### config.mk
export PLATFORM = asap7
export DESIGN_NAME = bcd_serial_adder_flat
export DESIGN_NICKNAME = d
export VERILOG_FILES = /design/src/rtl/bcd_serial_adder_if.sv /design/src/rtl/bcd_serial_adder.sv /design/src/flat_wrapper.sv
export SDC_FILE = /design/constraint.sdc
export NUM_CORES = 1
export LEC_CHECK = 0
export BUFFER_PORTS_ARGS = -buffer_cell BUFx2_ASAP7_75t_R
export CORE_MARGIN = 0.5
export CORE_UTILIZATION = 52
export CORNER = TC
export DETAILED_ROUTE_END_ITERATION = 10
export HOLD_SLACK_MARGIN = 5.0
export MAX_ROUTING_LAYER = M5
export PLACE_DENSITY = 0.81
export SYNTH_ARGS = -nofsm -noshare
export SYNTH_HDL_FRONTEND = slang
export SYNTH_SLANG_ARGS = --single-unit
### constraint.sdc
# times in ps, capacitances in fF
create_clock -name clk -period 500 [get_ports clk]
set_input_delay 100 -clock clk [delete_from_list [all_inputs] [get_ports clk]]
set_output_delay 100 -clock clk [all_outputs]
set_load 2 [all_outputs]
### src/rtl/bcd_serial_adder_if.sv
// Handshake and data bundle for bcd_serial_adder.
// Macro BCD_INVALID_CHECK_EN (in the adder) controls what drives err.
// Signals: start/a/b/cin (request side), ready/busy/done/sum/cout/err (result side).
interface bcd_serial_adder_if #(
   parameter int unsigned NDIG = 4
);
   localparam int unsigned W = 4 * NDIG;

   logic          start;
   logic [W-1:0]  a;
   logic [W-1:0]  b;
   logic          cin;
   logic          ready;
   logic          busy;
   logic          done;
   logic [W-1:0]  sum;
   logic          cout;
   logic          err;

   // Requester drives the operands and start; the adder drives status and result.
   modport master (
      output start, a, b, cin,
      input  ready, busy, done, sum, cout, err
   );

   modport slave (
      input  start, a, b, cin,
      output ready, busy, done, sum, cout, err
   );
endinterface

### src/rtl/bcd_serial_adder.sv
// Digit-serial packed-BCD adder: one decimal digit per clock, NDIG digits per operand.
// Ports: clk, rst_n (synchronous, active-low), bus (bcd_serial_adder_if.slave):
//   start/a/b/cin in; ready/busy/done/sum/cout/err out (all registered).
// Optional macro BCD_INVALID_CHECK_EN: flags operands holding a non-decimal digit
//   through err; without it err is tied low.
module bcd_serial_adder #(
   parameter int unsigned NDIG = 4
) (
   input logic               clk,
   input logic               rst_n,
   bcd_serial_adder_if.slave bus
);
   localparam int unsigned W  = 4 * NDIG;
   localparam int unsigned KW = (NDIG > 1) ? $clog2(NDIG) : 1;

   localparam logic [1:0] IDLE = 2'd0;
   localparam logic [1:0] ADD  = 2'd1;
   localparam logic [1:0] DONE = 2'd2;

   logic [1:0]    state;
   logic [1:0]    next_state;
   logic [KW-1:0] k;
   logic [W-1:0]  a_sh;
   logic [W-1:0]  b_sh;
   logic          c;
   logic [W-1:0]  shadow;
   logic [W-1:0]  sum_q;
   logic          cout_q;
   logic          ready_q;
   logic          busy_q;
   logic          done_q;

   logic          last_c;
   logic [4:0]    t_c;
   logic [3:0]    digit_c;
   logic          c_next_c;
   logic [W-1:0]  shadow_next_c;

   // State register.
   always_ff @(posedge clk) begin
      if (!rst_n) state <= IDLE;
      else        state <= next_state;
   end

   // Next-state logic.
   always_comb begin
      next_state = state;
      case (state)
         IDLE:    if (bus.start) next_state = ADD;
         ADD:     if (last_c)    next_state = DONE;
         DONE:    next_state = IDLE;
         default: next_state = IDLE;
      endcase
   end

   // Status flags registered from the upcoming state so they line up with it.
   always_ff @(posedge clk) begin
      if (!rst_n) begin
         ready_q <= 1'b1;
         busy_q  <= 1'b0;
         done_q  <= 1'b0;
      end else begin
         ready_q <= (next_state == IDLE);
         busy_q  <= (next_state != IDLE);
         done_q  <= (next_state == DONE);
      end
   end

   // One decimal digit: operands are shifted right so the active digit sits at [3:0].
   always_comb begin
      last_c   = (k == KW'(NDIG - 1));
      t_c      = 5'(a_sh[3:0]) + 5'(b_sh[3:0]) + 5'(c);
      digit_c  = t_c[3:0];
      c_next_c = 1'b0;
      if (t_c > 5'd9) begin
         digit_c  = 4'(t_c - 5'd10);
         c_next_c = 1'b1;
      end
      // New digit enters at the top; after NDIG steps digit 0 lands in [3:0].
      shadow_next_c = (shadow >> 4) | (W'(digit_c) << (W - 4));
   end

`ifdef BCD_INVALID_CHECK_EN
   logic inv_c;
   logic inv_q;
   logic err_q;

   // Any digit of either operand above 9.
   always_comb begin
      inv_c = 1'b0;
      for (int i = 0; i < int'(NDIG); i++) begin
         if ((bus.a[4*i +: 4] > 4'd9) || (bus.b[4*i +: 4] > 4'd9)) inv_c = 1'b1;
      end
   end
`endif

   // Operand capture, digit iteration and result publication.
   always_ff @(posedge clk) begin
      if (!rst_n) begin
         k      <= '0;
         a_sh   <= '0;
         b_sh   <= '0;
         c      <= 1'b0;
         shadow <= '0;
         sum_q  <= '0;
         cout_q <= 1'b0;
`ifdef BCD_INVALID_CHECK_EN
         inv_q  <= 1'b0;
         err_q  <= 1'b0;
`endif
      end else begin
         case (state)
            IDLE: begin
               if (bus.start) begin
                  a_sh <= bus.a;
                  b_sh <= bus.b;
                  c    <= bus.cin;
                  k    <= '0;
`ifdef BCD_INVALID_CHECK_EN
                  inv_q <= inv_c;
`endif
               end
            end
            ADD: begin
               a_sh   <= a_sh >> 4;
               b_sh   <= b_sh >> 4;
               c      <= c_next_c;
               shadow <= shadow_next_c;
               k      <= k + KW'(1);
               // Publish on the final digit so sum is already valid while done is high.
               if (last_c) begin
                  sum_q  <= shadow_next_c;
                  cout_q <= c_next_c;
`ifdef BCD_INVALID_CHECK_EN
                  err_q  <= inv_q;
`endif
               end
            end
            default: ;
         endcase
      end
   end

   assign bus.ready = ready_q;
   assign bus.busy  = busy_q;
   assign bus.done  = done_q;
   assign bus.sum   = sum_q;
   assign bus.cout  = cout_q;
`ifdef BCD_INVALID_CHECK_EN
   assign bus.err   = err_q;
`else
   assign bus.err   = 1'b0;
`endif
endmodule

### src/flat_wrapper.sv
// flat-port wrapper written by rule: the top's interface ports become plain ports
module bcd_serial_adder_flat 
#(
   parameter int unsigned NDIG = 4
)
  (clk, rst_n, bus_start, bus_a, bus_b, bus_cin, bus_ready, bus_busy, bus_done, bus_sum, bus_cout, bus_err);
  bcd_serial_adder_if #(.NDIG(NDIG)) bus_i ();
  input logic clk;
  input logic rst_n;
  input wire logic [$bits(bus_i.start)-1:0] bus_start;
  input wire logic [$bits(bus_i.a)-1:0] bus_a;
  input wire logic [$bits(bus_i.b)-1:0] bus_b;
  input wire logic [$bits(bus_i.cin)-1:0] bus_cin;
  output wire logic [$bits(bus_i.ready)-1:0] bus_ready;
  output wire logic [$bits(bus_i.busy)-1:0] bus_busy;
  output wire logic [$bits(bus_i.done)-1:0] bus_done;
  output wire logic [$bits(bus_i.sum)-1:0] bus_sum;
  output wire logic [$bits(bus_i.cout)-1:0] bus_cout;
  output wire logic [$bits(bus_i.err)-1:0] bus_err;
  assign bus_i.start = bus_start;
  assign bus_i.a = bus_a;
  assign bus_i.b = bus_b;
  assign bus_i.cin = bus_cin;
  assign bus_ready = bus_i.ready;
  assign bus_busy = bus_i.busy;
  assign bus_done = bus_i.done;
  assign bus_sum = bus_i.sum;
  assign bus_cout = bus_i.cout;
  assign bus_err = bus_i.err;
  bcd_serial_adder #(.NDIG(NDIG)) u_core (.clk(clk), .rst_n(rst_n), .bus(bus_i));
endmodule
# Word-level counts from Yosys, hierarchy flattened
# Index checks and enable logic that the tools add are counted.
[totals]
regBits = 73
inputBits = 36
output_inout_bits = 21
word_cells = 40
[op_classes]
addsub = 4
magnitude_cmp = 1
eq_ne = 4
mux = 13
bitwise_logic = 1
n_reduce_logical = 6
[op_table]
columns = ["operator", "n"]
rows = [
  ["one-hot mux 16 bit (2 select lines)", 2],
  ["2-to-1 mux 16 bit", 2],
  ["bitwise OR 12 x 16 -> 16 bit", 1],
  ["one-hot mux 2 bit (2 select lines)", 2],
  ["2-to-1 mux 2 bit", 3],
  ["adder 4 x 4 -> 5 bit", 1],
  ["adder 5 x 1 -> 5 bit", 1],
  ["> comparator 5 x 4 -> 1 bit (second input constant)", 1],
  ["== test 2 bit (second input constant)", 2],
  ["logical NOT 2 bit", 2],
  ["2-to-1 mux 4 bit", 1],
  ["AND reduction 2 bit", 2],
  ["nonzero test 2 bit", 2],
  ["subtractor 4 bit (second input constant)", 1],
  ["adder 2 x 1 -> 2 bit (second input constant)", 1],
  ["== test 2 x 1 -> 1 bit (second input constant)", 1],
  ["2-to-1 mux 1 bit", 2],
  ["inequality test 2 bit (second input constant)", 1],
  ["one-hot mux 1 bit (2 select lines)", 1],
]

# Depth between registers and ports, before layout
# Gate-level depths: netlist of run 1.
[logic_depth]
ltp_word = 5
depth_mapped = 10
ltp_nobuf = 10

# Worst setup path before layout of run 1
# No wires, ideal clock.
[synth_timing]
path_kind = "register to register"
from = "reg u_core.b_sh[0]"
to = "reg u_core.shadow[13]"
setup_ps = 20.1
t_arrival_ps = 352.5
setup_slack_ps = 127.4
path_stages_with_launch = 11
path_buffers = 0
period_less_slack_ps = 372.6
path_cell_list = "DFFHQNx1 > INVx1 > FAx1 > MAJx2 > MAJx2 > INVx1 > FAx1 > INVx1 > AND2x2 > AO221x1 > OA211x2"
[synth_via]
elab_chain_cells = 5
elab_cells_between_ends = 6
classes_between = "3 x add/sub; 1 x order compare; 1 x mux; 1 x bitwise"
[synth_rtl]
columns = ["item", "line_no", "text"]
rows = [
  ["start: declaration", "bcd_serial_adder.sv:24", "logic [W-1:0] b_sh;"],
  ["start signal: assignment", "bcd_serial_adder.sv:116", "b_sh <= bus.b;"],
  ["start signal: assignment", "bcd_serial_adder.sv:126", "b_sh <= b_sh >> 4;"],
  ["adder 4 x 4 -> 5 bit *", "bcd_serial_adder.sv:72", "t_c = 5'(a_sh[3:0]) + 5'(b_sh[3:0]) + 5'(c);"],
  ["adder 5 x 1 -> 5 bit *", "bcd_serial_adder.sv:72", ""],
  ["subtractor 4 bit / > comparator 5 x 4 -> 1 bit (equally long branches)", "bcd_serial_adder.sv:76, bcd_serial_adder.sv:75", ""],
  ["2-to-1 mux 4 bit *", "bcd_serial_adder.sv:75", "if (t_c > 5'd9) begin"],
  ["bitwise OR 12 x 16 -> 16 bit *", "bcd_serial_adder.sv:80", "shadow_next_c = (shadow >> 4) | (W'(digit_c) << (W - 4));"],
  ["end signal: assignment", "bcd_serial_adder.sv:128", "shadow <= shadow_next_c;"],
  ["end: declaration", "bcd_serial_adder.sv:26", "logic [W-1:0] shadow;"],
]
# Every way passes the cells marked *; elsewhere a longest branch is shown, timed or not.
# A chain may end at the register's enable or synchronous reset.

# Final worst setup path of run 1
[layout_timing]
from = "reg u_core.b_sh[0]"
to = "reg u_core.c"
[layout_via]
elab_chain_cells = 5
[layout_rtl]
columns = ["item", "line_no", "text"]
rows = [
  ["adder 4 x 4 -> 5 bit", "bcd_serial_adder.sv:72", ""],
  ["adder 5 x 1 -> 5 bit", "bcd_serial_adder.sv:72", ""],
  ["> comparator 5 x 4 -> 1 bit", "bcd_serial_adder.sv:75", ""],
  ["2-to-1 mux 1 bit", "bcd_serial_adder.sv:75", ""],
  ["one-hot mux 1 bit (2 select lines)", "bcd_serial_adder.sv:112", "case (state)"],
  ["end signal: assignment", "bcd_serial_adder.sv:117", "c <= bus.cin;"],
  ["end signal: assignment", "bcd_serial_adder.sv:127", "c <= c_next_c;"],
  ["end: declaration", "bcd_serial_adder.sv:25", "logic c;"],
]
# Every way passes these cells.

==> results of run 1 <==
-- critical path: stages, from the launching register on --
cell      delay [ps]
DFFHQNx1          63
INVx1             17
FAx1              33
INVx1             20
FAx1             152
INVx1             46
OR4x1             49
AO31x2            22
AO32x1            29
-- Yosys cell counts (all sizes together), types with 2 or more instances --
cell type	number	area, um2
DFFHQN	68	19.83
AOI21	2	0.2333
OAI22	16	2.333
OA211	24	2.799
OR4	4	0.4082
AO221	3	0.4374
XNOR2	2	0.3353
OA21	24	2.449
INV	75	3.368
AND4	3	0.3353
FA	3	0.6124
AO32	17	1.983
NOR2	2	0.1750
NAND2	28	2.566
BUF	26	2.435
AND2	4	0.3499
OA31	2	0.4374
AND3	12	1.196
MAJ	2	0.2624
AO21	16	1.414
OR3	16	1.400
-- sequential cells by signal, indices dropped and copies added (netlist names) --
register          flops
u_core.b_sh          16
u_core.bus.cout       1
u_core.bus.sum       16
u_core.bus.ready      1
u_core.state          2
u_core.shadow        12
u_core.c              1
u_core.a_sh          16
u_core.bus.busy       1
u_core.k              2
-- placed cells by master, fill, tap and decap left out, types with 3 or more instances in the layout --
cell / count
OR3x1: 16
BUFx2: 64
AND3x1: 9
AO221x1: 3
AND2x2: 4
OA21x2: 24
OR4x1: 4
OAI22x1: 16
AO21x1: 15
OA211x2: 24
FAx1: 3
INVx1: 72
AO32x1: 17
DFFHQNx1: 68
NAND2x1: 26
-- cell families after synthesis --
logic type | after synthesis
buffers and inverters | 101
adder cells (fa/ha/maj) | 5
other | 1
AND/OR/NAND/NOR | 70
AO/OA/AOI/OAI | 105
flip-flops | 68
XOR/XNOR | 3
-- final cells by class --
cell class	instances	area [um2]
Fill cell	453	34.31
Multi-Input combinational cell	183	20.24
Sequential cell	68	19.83
Timing Repair Buffer	57	4.184
Inverter	75	3.368
Tap cell	68	1.983
Clock buffer	13	1.531
Clock inverter	3	0.2770
Tie cell	1	0.04374
-- power groups by stage --
stage	sequential (mW)	combinational (mW)	clock (mW)
3_5_place_dp	0.185	0.0528	0
2_1_floorplan	0.183	0.0482	0
4_1_cts	0.178	0.0529	0.119
3_3_place_gp	0.185	0.0521	0
5_1_grt	0.178	0.0555	0.124
6_report	0.178	0.0530	0.118
-- worst paths after layout --
path	end
max	u_core.c
min	u_core.b_sh[15]
max reg2reg	u_core.c
min reg2reg	u_core.a_sh[4]
-- stage by stage --
stage | cell area (um2) | std cells | worst slack, ps | power [mW]
after floorplan | 45.91 | 353 | 127.4 | 0.2316
after global placement | 49.64 | 452 | 92.99 | 0.2371
after detailed placement | 49.64 | 452 | 78.21 | 0.2378
after CTS | 51.45 | 468 | 73.00 | 0.3494
after global routing | 51.45 | 468 | 56.29 | 0.3576
final | 51.45 | 468 | 65.75 | 0.3488
-- per-layer routing --
| metal | wire (um) | share of wire |
|---|---|---|
| M7 | 0 | 0 |
| M6 | 0 | 0 |
| M5 | 25 | 0.034 |
| M4 | 51 | 0.070 |
| M3 | 364 | 0.50 |
| M2 | 293 | 0.40 |
==> results.json, run 1 <==
{
  "leakagePower_nw": 44.12,
  "grt_busiest_layer": "M2",
  "routed_wl_um": 733,
  "regToRegSetupSlack_ps": 66,
  "p_switching_mw": 0.09653,
  "final_nets": 434,
  "rsz0062_at_grt": "false",
  "maxCapViolations": 0,
  "drc": 0,
  "ant_nets": 0,
  "crit_type": "register to register",
  "startpoint_type": "register",
  "tightest_slew_ps": 213.9,
  "min_period_over_period": 0.8685,
  "clock-skew-final_ps": 6.771,
  "grt_first_pass_wirelength_um": 1231,
  "routabilityCongestion": 0.5769,
  "grt_use_m3": 0.1672,
  "synth-adder-area-share": 0.01905,
  "critPathCaptureType": "register",
  "r2r_cells": 8,
  "rows": 34,
  "ys_seq_elements": 68,
  "worst_hold_slack_ps": 49.54,
  "worst-path-max-fanout": 9,
  "drive_gt1_frac": 0.3575,
  "p_int_mw": 0.2522,
  "grt_max_degree": 54,
  "synth_comb_area_leader": "compound AO/OA/AOI/OAI gates",
  "die_x_um": 10.40,
  "drt_iter0_drc": 98,
  "synth_compound_area_frac": 0.2683,
  "switching_share": 0.2768,
  "synth_area_um2": 45.91,
  "required_ps": 562,
  "clk_latency_ps": 64,
  "clk_transition_reported_paths_ps": 36,
  "area_delta_synth_final_pct": 12.07,
  "route.vias.total": 3078,
  "dpl.hpwl_um": 509,
  "core_area_um2": 85.76,
  "p_comb_frac": 0.152,
  "synth-simple-area-share": 0.1426,
  "antenna_cells": 0,
  "drt-pass1-iter-count": 4,
  "dieArea_um2": 108.1,
  "cts.sinks": 68,
  "top_level_ports": 57,
  "avgRoutedWirePerCell_um": 1.566,
  "post_cts_resize_count": 0,
  "numCtsBuffers": 9,
  "slew_viol_final": 0,
  "seqPwrFrac": 0.510,
  "worstHoldPathCells": 2,
  "synth_seq_area_share": 0.4319,
  "powerDensity_nw_per_um2": 6778,
  "async_flop_share": 0,
  "p_clk_frac": 0.338,
  "reg2reg_from": "u_core.b_sh[0]",
  "grt_pass1_vias": 2930,
  "syn-mean-instance-area_um2": 0.1301,
  "track_usage": 0.1127,
  "min_from": "bus_b[15]",
  "cp.arrival_ps": 496,
  "numPortBuffers": 55,
  "fin_crit_ps": 434.2,
  "fin_util": 0.6000,
  "cp-startpoint": "u_core.b_sh[0]",
  "yosys_warnings": 1,
  "ys.flop_type": "DFFHQNx1",
  "ctsHoldBuffers": 0,
  "cts_buffer_depth": 2,
  "fmax_ghz": 2.303,
  "grt.overflow.total": 0,
  "m4_usage": 0.02778,
  "cts_tree": "built",
  "status": "completed",
  "m2_usage": 0.2001,
  "root_buffer": "BUFx2",
  "vdd_drop_max_uv": 1787,
  "synth_cell_types": 36,
  "syn_inst": 353,
  "hold_viol": 0,
  "setup_viol": 0,
  "cts_max_level": 3,
  "vias_per_cell": 6.577,
  "slew_headroom": 0.3315,
  "setup_tns_ps": 0,
  "fp.dieH_um": 10.40,
  "hold_path_class": "input port to register",
  "synth_nets": 392,
  "initial_utilization": 0.5354,
  "synthXorXnorAreaFrac": 0.01080,
  "cts_setup_buffers": 0
}
Note: power is estimated with default switching activity, not from simulation.
==> run 2, diff against run 1 <==
BUFFER_PORTS_ARGS = default   (was -buffer_cell BUFx2_ASAP7_75t_R)
CORE_UTILIZATION = 30   (was 52)
DONT_BUFFER_PORTS = 1   (was default)
PLACE_DENSITY = 0.51   (was 0.81)
==> results.json, run 2 (synthesis gave the netlist of run 1 again) <==
{
  "cts_tree": "built",
  "dp_slack_ps": 78.01,
  "routabilityCongestion": 0.5462,
  "dpl.hpwl_um": 567.3,
  "cp.depth": 8,
  "hold_viol": 0,
  "layout_common_cells": "72 x INVx1, 68 x DFFHQNx1, 26 x NAND2x1, 24 x OA21x2, 24 x OA211x2",
  "startpoint_type": "register",
  "avgRoutedWirePerCell_um": 1.940,
  "min_period_over_period": 0.8500,
  "r2r_cells": 8,
  "fillers": 720,
  "crit_chain": "INVx1, FAx1, INVx1, FAx1, INVx1, OR4x1, AO31x2, AO32x1",
  "grt_max_degree": 55,
  "critPathCaptureType": "register",
  "r2r-end": "u_core.c",
  "antenna_cells": 0,
  "cp-startpoint": "u_core.b_sh[0]",
  "regToRegSetupSlack_ps": 75,
  "post-place-cells": 418,
  "seqCellArea_um2": 19.83,
  "maxCapViolations": 0,
  "wl_m4_um": 62,
  "root_buffer": "BUFx4",
  "max_stage_delay_ps": 146,
  "layout_commonest_cell": "INVx1",
  "fin_crit_ps": 425.0,
  "drive_gt1_frac": 0.2529,
  "worst-path-max-fanout": 9,
  "initial_utilization": 0.3069,
  "cts_max_level": 3,
  "cts_setup_buffers": 0,
  "drc": 0,
  "rows": 45,
  "core_area_um2": 149.6,
  "grt.overflow.total": 0,
  "multi_input_area_um2": 20.24,
  "stdcell_count": 434,
  "status": "completed",
  "crit_type": "register to register",
  "leakagePower_nw": 40.14,
  "post_cts_resize_count": 0,
  "route.vias.total": 2845,
  "final_nets": 378,
  "grt_first_pass_wirelength_um": 1349,
  "rsz0062_at_grt": "false",
  "area_delta_synth_final_pct": 5.876,
  "clk_latency_ps": 63,
  "track_usage": 0.07902,
  "setup_viol": 0,
  "ant_nets": 0,
  "top_level_ports": 57,
  "slew_headroom": 0.3558,
  "dieArea_um2": 178.8,
  "critical_path.slowest_cell": "FAx1",
  "die_x_um": 13.37,
  "clock-skew-final_ps": 3.594,
  "worst_path_dominant_cell_family": "adder cells",
  "routed-wl-m3_um": 383,
  "cts_buffer_depth": 2,
  "numPortBuffers": 0,
  "grt_pass1_vias": 2768,
  "worstSetupEndpoint": "u_core.c",
  "timing.critical_path.buf_inv": 3,
  "fmax_ghz": 2.353,
  "required_ps": 561,
  "cts.sinks": 68,
  "cpMostUsedCell": "INVx1",
  "vias_per_cell": 6.555,
  "hold_path_class": "input port to register",
  "wirelength_m2_um": 357,
  "fin_util": 0.3250,
  "numCtsBuffers": 9,
  "setup_tns_ps": 0,
  "routed_wl_um": 842,
  "ctsHoldBuffers": 0,
  "dpl_cell_area_um2": 46.19,
  "reg2reg_from": "u_core.b_sh[0]",
  "slew_viol_final": 0,
  "cp.arrival_ps": 486,
  "tightest_slew_ps": 206.2,
  "drt_iter0_drc": 81,
  "vdd_drop_max_uv": 1640,
  "fp.dieH_um": 13.37,
  "min_from": "bus_b[14]",
  "powerDensity_nw_per_um2": 7743,
  "drt-pass1-iter-count": 3,
  "fin_ws_ps": 75.02,
  "design_area_um2": 48.61,
  "clk_transition_reported_paths_ps": 22
}
run 2: worst min-delay path by stage:
stage	endpoint	slack (ps)	cells after the start
floorplan	u_core.a_sh[4]	50	1
global placement	u_core.a_sh[7]	51	1
detailed placement	u_core.a_sh[4]	51	1
CTS	u_core.b_sh[12]	36	1
global route	u_core.a_sh[12]	33	1
finish	u_core.b_sh[14]	38	1
run 2: power breakdown:
part           internal (mW)  switching, mW  total (mW)
Combinational         0.0207         0.0251      0.0459
Clock                 0.0930         0.0589       0.152
Sequential             0.171        0.00730       0.179
run 2: worst register-to-register path: cells and delay by family (launching register included):
kind / cells / stage delay (ps)
AOI/OAI and AO/OA: 2 / 50
adders and majority gates: 2 / 180
buffers and inverters: 3 / 85
DFF: 1 / 59
and+or+nand+nor: 1 / 49
run 2: area by class of cell:
cell class,instances,share of cell area
multi-input combinational,183,0.4163
inverter,75,0.06929
timing repair buffer,1,0.001800
tap,90,0.05399
sequential,68,0.4079
tie,1,0.0008998
clock buffer,16,0.04979
run 2: layer usage:
layer  GRT usage  share of wire
M2        0.1382           0.42
M3        0.1063           0.45
M4       0.02992          0.074
M5       0.02655          0.045
M6             -              0
M7             -              0
run 2: per-stage QoR:
stage / power, mW / hold WS (ps)
after global routing: 0.3872 / 32.94
after floorplan: 0.2316 / 49.61
final: 0.3764 / 37.78
after CTS: 0.3786 / 35.61
after global placement: 0.2309 / 50.63
after detailed placement: 0.2313 / 51.34
==> run 3, diff against run 2 <==
clock period = 420 ps   (was 500 ps; I/O delays follow)
==> results.json, run 3 (synthesis gave the netlist of run 1 again) <==
{
  "setup_viol": 0,
  "layout_commonest_cell": "INVx1",
  "post_cts_resize_count": 0,
  "dpl.hpwl_um": 567.9,
  "ant_nets": 0,
  "crit_type": "register to register",
  "cts_max_level": 3,
  "fmax_ghz": 2.492,
  "p_switching_mw": 0.1067,
  "powerDensity_nw_per_um2": 8543,
  "cts_buffer_depth": 2,
  "cts_tree": "built",
  "rsz0062_at_grt": "false",
  "avgRoutedWirePerCell_um": 1.924,
  "layout_common_cells": "72 x INVx1, 68 x DFFHQNx1, 26 x NAND2x1, 24 x OA21x2, 24 x OA211x2",
  "cts_setup_buffers": 0,
  "setup_tns_ps": 0,
  "cp.arrival_ps": 460,
  "core_area_um2": 149.6,
  "status": "completed",
  "multi_input_area_um2": 20.24,
  "final_nets": 381,
  "drt-pass1-iter-count": 4,
  "fin_util": 0.3230,
  "critPathCaptureType": "register",
  "p_clk_frac": 0.351,
  "area_delta_synth_final_pct": 5.241,
  "switching_share": 0.2586,
  "vdd_drop_max_uv": 1408,
  "drc": 0,
  "root_buffer": "BUFx4",
  "numCtsBuffers": 9,
  "slew_headroom": 0.6014,
  "crit_chain": "INVx1, FAx1, MAJx2, MAJx2, INVx1, FAx1, NAND2x1, NOR2x1, AO221x1, OA211x2",
  "routabilityCongestion": 0.5486,
  "fin_crit_ps": 401.3,
  "numPortBuffers": 0,
  "critical_path.slowest_cell": "FAx1",
  "fp.dieH_um": 13.37,
  "seqPwrFrac": 0.512,
  "stdcell_count": 437,
  "clk_latency_ps": 63,
  "grt.overflow.total": 0,
  "worst_hold_slack_ps": 22.15,
  "design_area_um2": 48.32,
  "clock-skew-final_ps": 3.901,
  "grt_max_degree": 55,
  "min_period_over_period": 0.9554,
  "fillers": 740,
  "route.vias.total": 2857,
  "clk_transition_reported_paths_ps": 22,
  "leakagePower_nw": 39.65,
  "worst-path-max-fanout": 4,
  "post-place-cells": 421,
  "routed_wl_um": 841,
  "maxCapViolations": 0,
  "ctsHoldBuffers": 0,
  "tightest_slew_ps": 127.6,
  "vias_per_cell": 6.538,
  "dieArea_um2": 178.8,
  "track_usage": 0.07875,
  "max_stage_delay_ps": 81,
  "grt_pass1_vias": 2798,
  "antenna_cells": 0,
  "grt_first_pass_wirelength_um": 1337,
  "cts.sinks": 68,
  "p_int_mw": 0.3060,
  "top_level_ports": 57,
  "dpl_cell_area_um2": 46.45,
  "slew_viol_final": 0,
  "initial_utilization": 0.3069,
  "hold_path_class": "input port to register",
  "drive_gt1_frac": 0.2594,
  "startpoint_type": "register",
  "die_x_um": 13.37,
  "required_ps": 479,
  "seqCellArea_um2": 19.83,
  "p_comb_frac": 0.138,
  "drt_iter0_drc": 86,
  "hold_viol": 0,
  "rows": 45
}
run 3: cell count changes in the layout (fill, tap and decap cells not counted):
cell	previous run	this run
BUFx10	1	3
BUFx24	2	0
BUFx3	1	4
BUFx4f	3	1
INVx3	1	3
run 3: power groups by stage:
stage / registers [mW] / logic, mW / clock network (mW)
floorplan: 0.218 / 0.0574 / 0
detailed placement: 0.219 / 0.0572 / 0
CTS: 0.211 / 0.0574 / 0.148
finish: 0.211 / 0.0568 / 0.145
global placement: 0.219 / 0.0569 / 0
global route: 0.212 / 0.0604 / 0.154
run 3: final timing paths:
path | from | endpoint | slack [ps] | cells after the start
max | u_core.b_sh[0] | u_core.shadow[13] | 19 | 10
min | bus_a[13] | u_core.a_sh[13] | 22 | 1
max reg2reg | u_core.b_sh[0] | u_core.shadow[13] | 19 | 10
min reg2reg | u_core.a_sh[4] | u_core.a_sh[4] | 51 | 1
run 3: critical path, delay by kind of cell, from the launching register on:
kind            cells  cell delay, ps
simple gates        2              64
fa+ha+maj           4             172
buf+inv             2              35
compound gates      2              68
flops               1              58
run 3: layout make-up:
| class | instances | area share |
|---|---|---|
| clock buffers | 14 | 0.03561 |
| clock inverters | 2 | 0.003018 |
| well taps | 90 | 0.05432 |
| flip-flops and latches | 68 | 0.4104 |
| repair buffers | 4 | 0.007242 |
| tie cells | 1 | 0.0009053 |
| inverters | 75 | 0.06970 |
| multi-input cells | 183 | 0.4188 |
run 3: metal layers:
layer | share of wire | global-route usage | wire (um) | vias to the layer above
M1 | - | - | - | 1164
M2 | 0.43 | 0.1391 | 363 | 1540
M3 | 0.44 | 0.1053 | 373 | 114
M4 | 0.075 | 0.02456 | 63 | 39
M5 | 0.049 | 0.03121 | 41 | 0
M6 | 0 | - | 0 | 0
M7 | 0 | - | 0 | -
run 3: per-stage QoR:
stage / setup slack [ps] / power [mW]
finish: 18.74 / 0.4128
global route: 3.576 / 0.4264
CTS: 18.70 / 0.4169
detailed placement: 24.84 / 0.2764
global placement: 28.17 / 0.2761
floorplan: 47.36 / 0.2757
